**src/rtl/pipe_stage_skid.sv**
```systemverilog
// Valid/ready pipeline stage with optional 2-entry skid buffer and x0 write-enable squash.
// With SKID_EN=1 in_ready is registered so out_ready never reaches upstream combinationally.
module pipe_stage_skid #(
  parameter int PAYLOAD_W = 98,
  parameter int RD_W      = 5,
  parameter int SKID_EN   = 1,
  parameter int X0_SQUASH = 1
) (
  input  logic                 clk,
  input  logic                 rst,
  input  logic                 flush,
  input  logic                 in_valid,
  output logic                 in_ready,
  input  logic [PAYLOAD_W-1:0] in_data,
  input  logic [RD_W-1:0]      in_rd,
  input  logic                 in_regwrite,
  output logic                 out_valid,
  input  logic                 out_ready,
  output logic [PAYLOAD_W-1:0] out_data,
  output logic [RD_W-1:0]      out_rd,
  output logic                 out_regwrite,
  output logic [1:0]           occupancy
);

  typedef enum logic [1:0] {
    EMPTY = 2'd0,
    HEAD  = 2'd1,
    FULL  = 2'd2
  } state_e;

  state_e                 state_q, state_d;
  logic                   in_ready_q;
  logic                   out_valid_q;
  logic [PAYLOAD_W-1:0]   head_data_q, skid_data_q;
  logic [RD_W-1:0]        head_rd_q, skid_rd_q;
  logic                   head_regwrite_q, skid_regwrite_q;

  logic accept, retire;
  logic head_load_in, head_load_skid, skid_load;

  assign in_ready = (SKID_EN != 0) ? in_ready_q : (!out_valid_q || out_ready);
  assign accept   = in_valid && in_ready;
  assign retire   = out_valid_q && out_ready;

  always_comb begin
    state_d        = state_q;
    head_load_in   = 1'b0;
    head_load_skid = 1'b0;
    skid_load      = 1'b0;
    case (state_q)
      EMPTY: begin
        if (accept) begin
          state_d      = HEAD;
          head_load_in = 1'b1;
        end
      end
      HEAD: begin
        if (accept && retire) begin
          head_load_in = 1'b1;
        end else if (retire) begin
          state_d = EMPTY;
        end else if (accept && (SKID_EN != 0)) begin
          state_d   = FULL;
          skid_load = 1'b1;
        end
      end
      FULL: begin
        // Skid entry slides into the head on the same edge the old head retires.
        if (retire) begin
          state_d        = HEAD;
          head_load_skid = 1'b1;
        end
      end
      default: state_d = EMPTY;
    endcase
    // Flush discards everything, including an accept on this edge.
    if (flush) begin
      state_d        = EMPTY;
      head_load_in   = 1'b0;
      head_load_skid = 1'b0;
      skid_load      = 1'b0;
    end
  end

  always_ff @(posedge clk) begin
    if (rst) begin
      state_q         <= EMPTY;
      in_ready_q      <= 1'b1;
      out_valid_q     <= 1'b0;
      head_data_q     <= '0;
      head_rd_q       <= '0;
      head_regwrite_q <= 1'b0;
      skid_data_q     <= '0;
      skid_rd_q       <= '0;
      skid_regwrite_q <= 1'b0;
    end else begin
      state_q     <= state_d;
      in_ready_q  <= (state_d != FULL);
      out_valid_q <= (state_d != EMPTY);
      if (head_load_in) begin
        head_data_q     <= in_data;
        head_rd_q       <= in_rd;
        head_regwrite_q <= in_regwrite;
      end else if (head_load_skid) begin
        head_data_q     <= skid_data_q;
        head_rd_q       <= skid_rd_q;
        head_regwrite_q <= skid_regwrite_q;
      end
      if (skid_load) begin
        skid_data_q     <= in_data;
        skid_rd_q       <= in_rd;
        skid_regwrite_q <= in_regwrite;
      end
    end
  end

  assign out_valid    = out_valid_q;
  assign out_data     = head_data_q;
  assign out_rd       = head_rd_q;
  assign out_regwrite = head_regwrite_q && out_valid_q &&
                        !((X0_SQUASH != 0) && (head_rd_q == '0));
  assign occupancy    = state_q;

endmodule

```
**config.mk**
```make
export PLATFORM = ihp-sg13g2
export DESIGN_NAME = pipe_stage_skid
export DESIGN_NICKNAME = d
export VERILOG_FILES = /design/src/rtl/pipe_stage_skid.sv
export SDC_FILE = /design/constraint.sdc
export NUM_CORES = 1
export LEC_CHECK = 0
export ABC_AREA = 1
export BUFFER_PORTS_ARGS = -buffer_cell sg13g2_buf_2
export CAP_MARGIN = 15
export CORE_MARGIN = 18
export CORE_UTILIZATION = 51
export DETAILED_ROUTE_END_ITERATION = 7
export GPL_TIMING_DRIVEN = 0
export PLACE_DENSITY = 0.78
export SYNTH_ARGS = -nofsm -noshare
export SYNTH_HDL_FRONTEND = slang
export SYNTH_SLANG_ARGS = --single-unit
```
**constraint.sdc**
```tcl
create_clock -name clk -period 1.4 [get_ports clk]
set_clock_uncertainty 0.2 [all_clocks]
set_input_delay 0.28 -clock clk [delete_from_list [all_inputs] [get_ports clk]]
set_output_delay 0.28 -clock clk [all_outputs]
set_load 0.02 [all_outputs]
```
==> impl_table.tex, run 1 <==
\begin{tabular}{lr}
\hline
Metric & Value \\
\hline
\multicolumn{2}{l}{\textbf{Final layout}} \\
Area Overhead vs Synth & 57.5\% \\
Number of antenna repair diodes & 0 \\
Share of layout cells above drive strength 1 & 39.5\% \\
Net count reported at finish & 2,099 \\
Final non-filler cell area & 32,100 um\^{}2 \\
\multicolumn{2}{l}{\textbf{Power}} \\
Max IR drop VDD & 17.0 mV \\
Final Power & 0.0152 W \\
Cell leakage power & 796 nW \\
Power density normalized to cell area & 474 nW/um\^{}2 \\
\multicolumn{2}{l}{\textbf{Drt}} \\
Via count & 11,100 \\
Routed WL per cell & 28.2 um \\
Number of violations reported at the end of detailed-routing iteration 0 & 711 \\
Metal2 WL & 31,300 um \\
Detailed-route DRC error count & 0 \\
Post-DRT Antenna Nets & 0 \\
Aggregate routed wire length & 56,100 um \\
Pre-Repair DR Iteration Count & 5 \\
Detail Route Metal4 WL & 2880 um \\
Vias per Instance & 5.57 \\
Routed wl Metal3 & 21,900 um \\
\multicolumn{2}{l}{\textbf{STA}} \\
Worst hold slack across all endpoints & 0.0148 ns \\
Max Clk Rate & 0.656 GHz \\
Slew Viols, Final & 0 \\
Number of endpoints with negative hold slack in the final report & 0 \\
Setup Total Neg Slack & -8.50 ns \\
Relative slew slack & 88.8\% \\
Unrepaired setup endpoints after global routing & true \\
Tightest Pin Transition & 0.280 ns \\
Final period utilization & 109\% \\
Final WS setup & -0.124 ns \\
Setup violations, final & 172 \\
Number of max-fanout violations in the final report & 0 \\
Period minus WS final & 1.52 ns \\
\multicolumn{2}{l}{\textbf{Outcome}} \\
Result of the run & complete, but fails checks \\
Violations in the final reports & negative setup slack \\
\multicolumn{2}{l}{\textbf{Min path}} \\
Source of the worst hold timing path & in\_data[50] \\
Class of the tightest hold or removal check & in2reg \\
Hold Path Stages & 3 \\
Worst hold endpoint & skid\_data\_q[50] \\
\multicolumn{2}{l}{\textbf{Critical path}} \\
Worst setup SP type & flop \\
Kind of end point of the critical path & flop \\
Most prevalent standard cell on the critical path & sg13g2\_buf\_8 \\
Required time at the endpoint of the critical path & 1.37 ns \\
Source of the worst register-to-register timing path & occupancy[1] \\
Cell with the largest stage delay on the worst path & sg13g2\_dfrbpq\_2 \\
Worst path cell trace & inv\_2 -> nand2\_2 -> nor2\_2 -> buf\_8 -> nand2\_2 -> buf\_8 -> nand2\_2 -> buf\_8 -> buf\_1 -> buf\_4 -> buf\_8 -> nand2\_1 -> a21oi\_1 \\
Class of the most critical setup path & reg2reg \\
Critical path data arrival time & 1.49 ns \\
Destination of the worst register-to-register timing path & out\_data[71] \\
Reg2reg setup slack & -0.12 ns \\
Crit-path max cell delay & 0.19 ns \\
Cell depth of the worst flop-to-flop path & 13 \\
CP max FO & 8 \\
\multicolumn{2}{l}{\textbf{GRT}} \\
Largest net degree at the start of global routing & 9 \\
Number of global-route vias before repair & 10,900 \\
Antenna violations before repair & 0 \\
Routing usage on Metal3 & 17.6\% \\
Global routing usage on Metal2 & 32.3\% \\
Total global routing track utilization & 12.2\% \\
Routing usage on Metal4 & 0.517\% \\
First-pass GRT wire length & 78,900 um \\
Overflow left after global routing & 0 \\
Peak-usage layer in the global routing report & Metal2 \\
\multicolumn{2}{l}{\textbf{Synth}} \\
Compound-gate portion of the synthesized area & 14.1\% \\
Syn avg cell area & 15.9 um\^{}2 \\
Total number of yosys warnings & 1 \\
Cell type contributing the most total cell area after synthesis & sg13g2\_dfrbpq\_1 \\
Sequential share of the synthesized area & 51.0\% \\
Unique masters post-synth & 21 \\
Number of synthesized register bits & 212 \\
Gate count after technology mapping & 1,281 \\
Most frequently used flop master after synthesis & sg13g2\_dfrbpq\_1 \\
Multiplexer share of the synthesized area & 0\% \\
Fraction of synthesized cell area taken by the top area cell type & 51.0\% \\
Largest family of logic cells by synthesized area & simple AND/OR/NAND/NOR gates \\
Post-synthesis cell area & 20,400 um\^{}2 \\
Share of synthesized cell area in and, or, nand and nor gates & 23.0\% \\
Xor/xnor cell area share of the yosys netlist & 0\% \\
Ranking of synthesized cells by area & sg13g2\_dfrbpq\_1 (51\%), sg13g2\_a21oi\_1 (9.4\%), sg13g2\_nand2\_1 (9.0\%), sg13g2\_nand2\_2 (8.8\%), sg13g2\_o21ai\_1 (4.7\%) \\
\multicolumn{2}{l}{\textbf{Clocking}} \\
Buffer type at the clock tree root & sg13g2\_buf\_8 \\
Largest buffer count on any clock path & 3 \\
Clock latency at the later pin of the worst-skew pair & 0.30 ns \\
Clock net sink count & 212 \\
TritonCTS clock tree & done \\
Clock slew at reported path FFs & 0.03 ns \\
Htree depth & 2 \\
CTS buffer count & 32 \\
\multicolumn{2}{l}{\textbf{Floorplan}} \\
Starting density of the core & 52.0\% \\
I/O pins & 217 \\
Row count & 52 \\
Area of the die & 55,600 um\^{}2 \\
Height of the die & 236 um \\
TAP cells & 0 \\
Width of the chip & 236 um \\
Floorplan core area & 39,200 um\^{}2 \\
\multicolumn{2}{l}{\textbf{Place}} \\
Port Buffers & 215 \\
Post-DP Area & 24,600 um\^{}2 \\
Pre-CTS setup slack & -1.24 ns \\
Routability cong. & 0.537 \\
Detailed placement HPWL & 36,800 um \\
\multicolumn{2}{l}{\textbf{Run}} \\
Count of max-cap constraint violations & 0 \\
\hline
\end{tabular}
-- through the flow --
| step | util, % | instances |
|---|---|---|
| finish | 81.9 | 1990 |
| global route | 81.9 | 1990 |
| CTS | 75.7 | 1963 |
| detailed placement | 62.8 | 1807 |
| global placement | 60.9 | 1707 |
| floorplan | - | 1492 |
-- how the worst max path moves through the flow --
stage,start,to,slack (ns)
6_report,occupancy[1],out_data[71],-0.12
2_1_floorplan,flush,out_rd[4],0.04
4_1_cts,in_ready,out_data[21],-0.09
5_1_grt,in_ready,out_data[90],-0.20
3_5_place_dp,out_ready,out_data[47],-1.24
3_3_place_gp,in_valid,out_data[22],-0.19
-- worst max-delay path: cells and delay by family, from the launching register on --
family / cells / cell delay [ns]
buffers and inverters: 7 / 0.61
and+or+nand+nor: 5 / 0.29
DFF: 1 / 0.19
AOI/OAI and AO/OA: 1 / 0.10
-- what timing repair did --
action / CTS / global route
hold endpoints to repair: 96 / 0
gates resized for setup: 276 / 245
setup buffers: 27 / 38
hold buffers: 95 / 0
setup endpoints to repair: 208 / 201
pin swaps: 84 / 105
cloned: 0 / 0
-- kinds of logic (layout without fill, tap and decap cells) --
logic type	Yosys count	count (layout)
and+or+nand+nor	536	536
other	1	212
DFF	212	212
AOI/OAI and AO/OA	316	316
buffers and inverters	216	714
-- layout by cell type (no fill, tap or decap), drive strengths merged --
master       instances
dlygate4sd3         95
tiehi              212
inv                112
o21ai              105
nor2b                1
nand2              418
buf                507
nor2                 9
nand3              103
dfrbpq             212
a22oi                1
a21oi              210
nand2b               1
nor3                 4
-- registers in the layout, indices dropped and copies added (netlist names) --
signal           count
out_data            98
skid_data_q         98
out_rd               5
skid_rd_q            5
occupancy            2
head_regwrite_q      1
in_ready             1
out_valid            1
skid_regwrite_q      1
-- metal layers --
layer / vias to the layer above / share of wire (%)
Metal1: 5534 / -
Metal2: 5145 / 56
Metal3: 399 / 39
Metal4: 2 / 5.1
Metal5: - / 0
-- cells in the mapped netlist (3+ instances only) --
| library cell | instances |
|---|---|
| sg13g2_buf_1 | 22 |
| sg13g2_nand2_2 | 164 |
| sg13g2_inv_2 | 3 |
| sg13g2_dfrbpq_1 | 212 |
| sg13g2_buf_8 | 10 |
| sg13g2_inv_1 | 107 |
| sg13g2_buf_4 | 17 |
| sg13g2_buf_2 | 38 |
| sg13g2_nand2_1 | 254 |
| sg13g2_o21ai_1 | 105 |
| sg13g2_buf_16 | 18 |
| sg13g2_a21oi_1 | 210 |
| sg13g2_nor2_1 | 8 |
| sg13g2_nor3_1 | 4 |
| sg13g2_nand3_1 | 103 |
-- final cells by class --
type / count / area, um^2
inverters: 111 / 628
clock inverters: 1 / 10.9
multi-input cells: 852 / 8410
clock buffers: 33 / 1390
fillers: 1346 / 7070
flip-flops and latches: 212 / 10400
repair buffers: 475 / 7650
plain buffers: 94 / 2070
tie cells: 212 / 1540
-- power by group --
group,total (W),internal (W),switching [W]
sequential,0.00844,0.00838,0.0000553
clock,0.00497,0.00316,0.00181
combinational,0.00181,0.000943,0.000868
Power figures use the tool's default switching activity.
==> run 2: changes to the inputs <==
--- a/config.mk
+++ b/config.mk
@@ -10,6 +10,7 @@
 export CAP_MARGIN = 15
 export CORE_MARGIN = 18
 export CORE_UTILIZATION = 51
+export CTS_CLUSTER_SIZE = 5
 export DETAILED_ROUTE_END_ITERATION = 7
 export GPL_TIMING_DRIVEN = 0
 export PLACE_DENSITY = 0.78
==> constraint.sdc (replaced) <==
create_clock -name clk -period 1.4 [get_ports clk]
set_clock_uncertainty 0.2 [all_clocks]
set_input_delay 0.35 -clock clk [delete_from_list [all_inputs] [get_ports clk]]
set_output_delay 0.35 -clock clk [all_outputs]
set_load 0.02 [all_outputs]
==> impl_table.tex, run 2 (same netlist as run 1, synthesis figures left out) <==
\begin{tabular}{lr}
\hline
Metric & Value \\
\hline
\multicolumn{2}{l}{\textbf{Power}} \\
Power density normalized to cell area & 569 nW/um\^{}2 \\
Cell leakage power & 824 nW \\
Max IR drop VDD & 40.3 mV \\
Final Power & 0.0178 W \\
\multicolumn{2}{l}{\textbf{STA}} \\
Final WS setup & -0.132 ns \\
Setup violations, final & 179 \\
Number of max-fanout violations in the final report & 0 \\
Worst hold slack across all endpoints & 0.0483 ns \\
Tightest Pin Transition & 0.286 ns \\
Final period utilization & 109\% \\
Period minus WS final & 1.53 ns \\
Number of endpoints with negative hold slack in the final report & 0 \\
Slew Viols, Final & 0 \\
Unrepaired setup endpoints after global routing & true \\
Max Clk Rate & 0.653 GHz \\
Relative slew slack & 88.6\% \\
\multicolumn{2}{l}{\textbf{Drt}} \\
Number of violations reported at the end of detailed-routing iteration 0 & 734 \\
Via count & 10,700 \\
Aggregate routed wire length & 53,800 um \\
Routed WL per cell & 28.0 um \\
Vias per Instance & 5.59 \\
Post-DRT Antenna Nets & 0 \\
Pre-Repair DR Iteration Count & 5 \\
Detailed-route DRC error count & 0 \\
\multicolumn{2}{l}{\textbf{GRT}} \\
First-pass GRT wire length & 77,700 um \\
Number of global-route vias before repair & 10,900 \\
Total global routing track utilization & 12.0\% \\
Antenna violations before repair & 0 \\
Largest net degree at the start of global routing & 9 \\
Overflow left after global routing & 0 \\
\multicolumn{2}{l}{\textbf{Final layout}} \\
Area Overhead vs Synth & 53.5\% \\
Post-layout utilization of the core & 79.9\% \\
Post-Layout Cell Count & 1,920 \\
Most used cells in the layout excluding fill and tap cells & sg13g2\_buf\_2 (265), sg13g2\_nand2\_1 (238), sg13g2\_tiehi (212) \\
Fillcell total & 1,429 \\
Most common library cell in the layout ignoring fill and taps & sg13g2\_buf\_2 \\
Number of antenna repair diodes & 0 \\
Net count reported at finish & 2,025 \\
Share of layout cells above drive strength 1 & 42.9\% \\
\multicolumn{2}{l}{\textbf{Floorplan}} \\
Area of the die & 55,600 um\^{}2 \\
Starting density of the core & 52.0\% \\
Floorplan core area & 39,200 um\^{}2 \\
TAP cells & 0 \\
Width of the chip & 236 um \\
I/O pins & 217 \\
Row count & 52 \\
Height of the die & 236 um \\
\multicolumn{2}{l}{\textbf{Place}} \\
Pre-CTS setup slack & -1.18 ns \\
Placed cell count & 1,807 \\
Detailed placement HPWL & 36,600 um \\
Port Buffers & 215 \\
Routability cong. & 0.539 \\
\multicolumn{2}{l}{\textbf{Critical path}} \\
Kind of end point of the critical path & flop \\
CP max FO & 8 \\
Required time at the endpoint of the critical path & 1.39 ns \\
Worst setup SP type & flop \\
Class of the most critical setup path & reg2reg \\
Worst setup path startpoint & in\_ready \\
Critical path data arrival time & 1.53 ns \\
Source of the worst register-to-register timing path & in\_ready \\
\multicolumn{2}{l}{\textbf{Outcome}} \\
Violations in the final reports & negative setup slack \\
Result of the run & complete, but fails checks \\
\multicolumn{2}{l}{\textbf{Clocking}} \\
Largest buffer count on any clock path & 3 \\
Clock latency at the later pin of the worst-skew pair & 0.32 ns \\
Clock slew at reported path FFs & 0.02 ns \\
Htree depth & 3 \\
Buffer type at the clock tree root & sg13g2\_buf\_8 \\
TritonCTS clock tree & done \\
CTS buffer count & 52 \\
CTS hold repair buffers & 0 \\
Clock net sink count & 212 \\
\multicolumn{2}{l}{\textbf{Run}} \\
Count of max-cap constraint violations & 0 \\
\multicolumn{2}{l}{\textbf{Min path}} \\
Class of the tightest hold or removal check & in2reg \\
Source of the worst hold timing path & in\_data[85] \\
\hline
\end{tabular}
run 2: cell count changes in the layout (fill, tap and decap cells not counted), moves of 4 or more:
cell / change
sg13g2_dlygate4sd3_1: -95
sg13g2_buf_2: +16
sg13g2_buf_8: +13
sg13g2_buf_4: -11
sg13g2_a21oi_1: -10
sg13g2_a21oi_2: +10
sg13g2_buf_16: +9
sg13g2_nand2_1: -4
sg13g2_nand2_2: +4
run 2: repair_timing:
action	4_1_cts	5_1_grt
setup buffers	40	23
endpoints found under the setup margin	210	206
pin swaps	52	38
gates resized for setup	337	165
run 2: worst paths after layout:
| path | slack [ns] | end | cells after the start |
|---|---|---|---|
| worst max-delay path | -0.13 | out_data[81] | 15 |
| worst min-delay path | 0.05 | skid_data_q[85] | 3 |
| worst max register to register | -0.13 | out_data[81] | 15 |
| worst min register to register | 0.08 | skid_data_q[4] | 2 |
run 2: report_power, final:
part	total [W]	switching [W]	internal [W]
Clock	0.00773	0.00227	0.00546
Sequential	0.00845	0.0000541	0.00839
Combinational	0.00162	0.000834	0.000785
run 2: stage by stage:
step                      area (um^2)  TNS (ns)
after global placement          23900    -38.81
after detailed placement        24600   -196.38
final                           31300    -13.50
after global routing            31300    -27.03
after floorplan                 21900    -0.697
after CTS                       29800    -10.42
run 2: routing by layer:
| metal | GRT usage (%) | up-vias | routed length, um |
|---|---|---|---|
| Metal3 | 18.0 | 352 | 21700 |
| Metal1 | - | 5392 | - |
| Metal2 | 31.0 | 4991 | 30000 |
| Metal5 | 0 | - | 37 |
| Metal4 | 0.556 | 3 | 2080 |
run 2: final cells by class:
type                       count  area, um^2  share of cell area (%)
sequential                   212       10400                    33.2
multi-input combinational    852        8470                    27.1
timing repair buffer         376        5710                    18.2
clock buffer                  58        2410                    7.72
buffer                        99        2120                    6.79
tie                          212        1540                    4.92
inverter                     111         635                    2.03
run 2: critical path, stage by stage, from the launching register on:
cell and delay (ns):
sg13g2_dfrbpq_2 0.19, sg13g2_nand2_2 0.08, sg13g2_nor2_2 0.08, sg13g2_buf_8 0.09
sg13g2_nand2_2 0.06, sg13g2_buf_8 0.09, sg13g2_nand2_2 0.04, sg13g2_buf_8 0.09
sg13g2_inv_8 0.03, sg13g2_buf_16 0.07, sg13g2_buf_8 0.07, sg13g2_buf_16 0.07
sg13g2_buf_16 0.07, sg13g2_buf_16 0.08, sg13g2_nand2_2 0.04, sg13g2_a21oi_2 0.05
==> run 3: changes to the inputs <==
--- a/config.mk
+++ b/config.mk
@@ -14,6 +14,7 @@
 export DETAILED_ROUTE_END_ITERATION = 7
 export GPL_TIMING_DRIVEN = 0
 export PLACE_DENSITY = 0.78
+export REMOVE_ABC_BUFFERS = 1
 export SYNTH_ARGS = -nofsm -noshare
 export SYNTH_HDL_FRONTEND = slang
 export SYNTH_SLANG_ARGS = --single-unit
==> impl_table.tex, run 3 (same netlist as run 1, synthesis figures left out) <==
\begin{tabular}{lr}
\hline
Metric & Value \\
\hline
\multicolumn{2}{l}{\textbf{Outcome}} \\
Result of the run & complete, but fails checks \\
Violations in the final reports & negative setup slack \\
\multicolumn{2}{l}{\textbf{Critical path}} \\
Worst path cell trace & inv\_2 -> buf\_1 -> buf\_1 -> buf\_1 -> buf\_1 -> buf\_1 -> buf\_1 -> buf\_1 -> nor3\_2 -> nand2b\_2 -> nand2\_2 -> buf\_4 -> buf\_8 -> buf\_8 -> nand2\_2 -> a21oi\_2 \\
Cell with the largest stage delay on the worst path & sg13g2\_dfrbpq\_2 \\
Most prevalent standard cell on the critical path & sg13g2\_buf\_1 \\
Crit-path max cell delay & 0.20 ns \\
Worst setup path startpoint & occupancy[1] \\
Worst setup SP type & flop \\
Cell family with the largest share of critical-path delay & buffers and inverters \\
CP max FO & 8 \\
Depth of the critical timing path with buffers and inverters included & 16 \\
Source of the worst register-to-register timing path & occupancy[1] \\
End point of the critical path & out\_data[32] \\
Kind of end point of the critical path & flop \\
Reg2reg setup slack & -0.44 ns \\
Cell depth of the worst flop-to-flop path & 16 \\
Worst path buffer plus inverter count & 11 \\
Class of the most critical setup path & reg2reg \\
Destination of the worst register-to-register timing path & out\_data[32] \\
Required time at the endpoint of the critical path & 1.37 ns \\
Critical path data arrival time & 1.81 ns \\
\multicolumn{2}{l}{\textbf{Final layout}} \\
Area of all sequential standard cells & 10,400 um\^{}2 \\
Share of layout cells above drive strength 1 & 35.9\% \\
Multi-input gate area & 8070 um\^{}2 \\
Most common library cell in the layout ignoring fill and taps & sg13g2\_buf\_2 \\
Number of antenna repair diodes & 0 \\
Post-Layout Cell Count & 1,860 \\
Net count reported at finish & 1,965 \\
Fillcell total & 1,641 \\
Post-layout utilization of the core & 73.2\% \\
Area Overhead vs Synth & 40.8\% \\
Most used cells in the layout excluding fill and tap cells & sg13g2\_buf\_2 (244), sg13g2\_nand2\_1 (241), sg13g2\_tiehi (212) \\
\multicolumn{2}{l}{\textbf{GRT}} \\
First-pass GRT wire length & 75,200 um \\
Number of global-route vias before repair & 10,400 \\
Total global routing track utilization & 11.6\% \\
Largest net degree at the start of global routing & 9 \\
Overflow left after global routing & 0 \\
Antenna violations before repair & 0 \\
\multicolumn{2}{l}{\textbf{Power}} \\
Power density normalized to cell area & 610 nW/um\^{}2 \\
Cell leakage power & 916 nW \\
Max IR drop VDD & 14.9 mV \\
\multicolumn{2}{l}{\textbf{STA}} \\
Number of endpoints with negative hold slack in the final report & 0 \\
Unrepaired setup endpoints after global routing & true \\
Setup violations, final & 213 \\
Slew Viols, Final & 0 \\
Number of max-fanout violations in the final report & 0 \\
Final period utilization & 131\% \\
Final WS setup & -0.438 ns \\
Period minus WS final & 1.84 ns \\
Relative slew slack & 88.5\% \\
Max Clk Rate & 0.544 GHz \\
Tightest Pin Transition & 0.289 ns \\
\multicolumn{2}{l}{\textbf{Floorplan}} \\
Width of the chip & 236 um \\
Height of the die & 236 um \\
Area of the die & 55,600 um\^{}2 \\
Row count & 52 \\
TAP cells & 0 \\
I/O pins & 217 \\
Starting density of the core & 52.0\% \\
Floorplan core area & 39,200 um\^{}2 \\
\multicolumn{2}{l}{\textbf{Clocking}} \\
Largest buffer count on any clock path & 3 \\
CTS buffer count & 52 \\
Clock slew at reported path FFs & 0.02 ns \\
Clock latency at the later pin of the worst-skew pair & 0.31 ns \\
Buffer type at the clock tree root & sg13g2\_buf\_8 \\
Clock net sink count & 212 \\
TritonCTS clock tree & done \\
Htree depth & 3 \\
\multicolumn{2}{l}{\textbf{Drt}} \\
Routed WL per cell & 27.5 um \\
Via count & 10,500 \\
Number of violations reported at the end of detailed-routing iteration 0 & 687 \\
Pre-Repair DR Iteration Count & 5 \\
Aggregate routed wire length & 51,200 um \\
Vias per Instance & 5.62 \\
Detailed-route DRC error count & 0 \\
Post-DRT Antenna Nets & 0 \\
\multicolumn{2}{l}{\textbf{Place}} \\
Pre-CTS setup slack & -2.50 ns \\
Placed cell count & 1,761 \\
Routability cong. & 0.511 \\
Detailed placement HPWL & 35,900 um \\
Port Buffers & 216 \\
\multicolumn{2}{l}{\textbf{Min path}} \\
Class of the tightest hold or removal check & in2reg \\
\multicolumn{2}{l}{\textbf{Run}} \\
Count of max-cap constraint violations & 0 \\
\hline
\end{tabular}
run 3: final cells by class:
type	count	area share (%)
clock buffers	58	8.41
inverters	111	2.24
multi-input cells	852	28.1
flip-flops and latches	212	36.2
tie cells	212	5.37
repair buffers	415	19.6
run 3: metrics by stage:
step | cell area (um^2) | total power, W | hold slack (ns) | setup TNS [ns]
floorplan | 20100 | 0.00900 | 0.0674 | -926.98
global placement | 22100 | 0.00941 | 0.0758 | -1793.74
detailed placement | 23200 | 0.00946 | 0.0778 | -372.30
CTS | 27800 | 0.0174 | 0.0242 | -61.07
global route | 28700 | 0.0179 | 0.0276 | -83.31
finish | 28700 | 0.0175 | 0.0541 | -64.90
run 3: how the worst min path moves through the flow:
stage	slack [ns]	end	cells past startpoint	from
2_1_floorplan	0.07	skid_data_q[61]	2	skid_data_q[61]
3_3_place_gp	0.08	skid_data_q[50]	2	skid_data_q[50]
3_5_place_dp	0.08	skid_data_q[26]	2	skid_data_q[26]
4_1_cts	0.02	skid_data_q[82]	3	in_data[82]
5_1_grt	0.03	skid_data_q[70]	3	in_data[70]
6_report	0.05	skid_data_q[7]	3	in_data[7]
run 3: worst min-delay path, stage by stage:
cell and delay (ns):
sg13g2_buf_2 0.06, sg13g2_o21ai_1 0.08, sg13g2_a21oi_1 0.03
run 3: timing repair:
action,4_1_cts,5_1_grt
hold buffers,0,0
pin swaps,90,35
setup buffers,31,18
gates resized for setup,329,90
setup endpoints to repair,213,213
run 3: power by group:
group | switching (W) | total, W | internal (W)
Combinational | 0.000771 | 0.00134 | 0.000565
Sequential | 0.0000537 | 0.00845 | 0.00839
Clock | 0.00224 | 0.00770 | 0.00546
Total | 0.00306 | 0.0175 | 0.0144
run 3: layer usage:
metal | vias to the layer above | wire, um | share of wire (%) | global-route usage [%]
Metal1 | 5263 | - | - | -
Metal2 | 4822 | 27500 | 54 | 30.1
Metal3 | 367 | 21200 | 41 | 17.5
Metal4 | 6 | 2410 | 4.7 | 0.345
Metal5 | - | 38 | 0.074 | 0
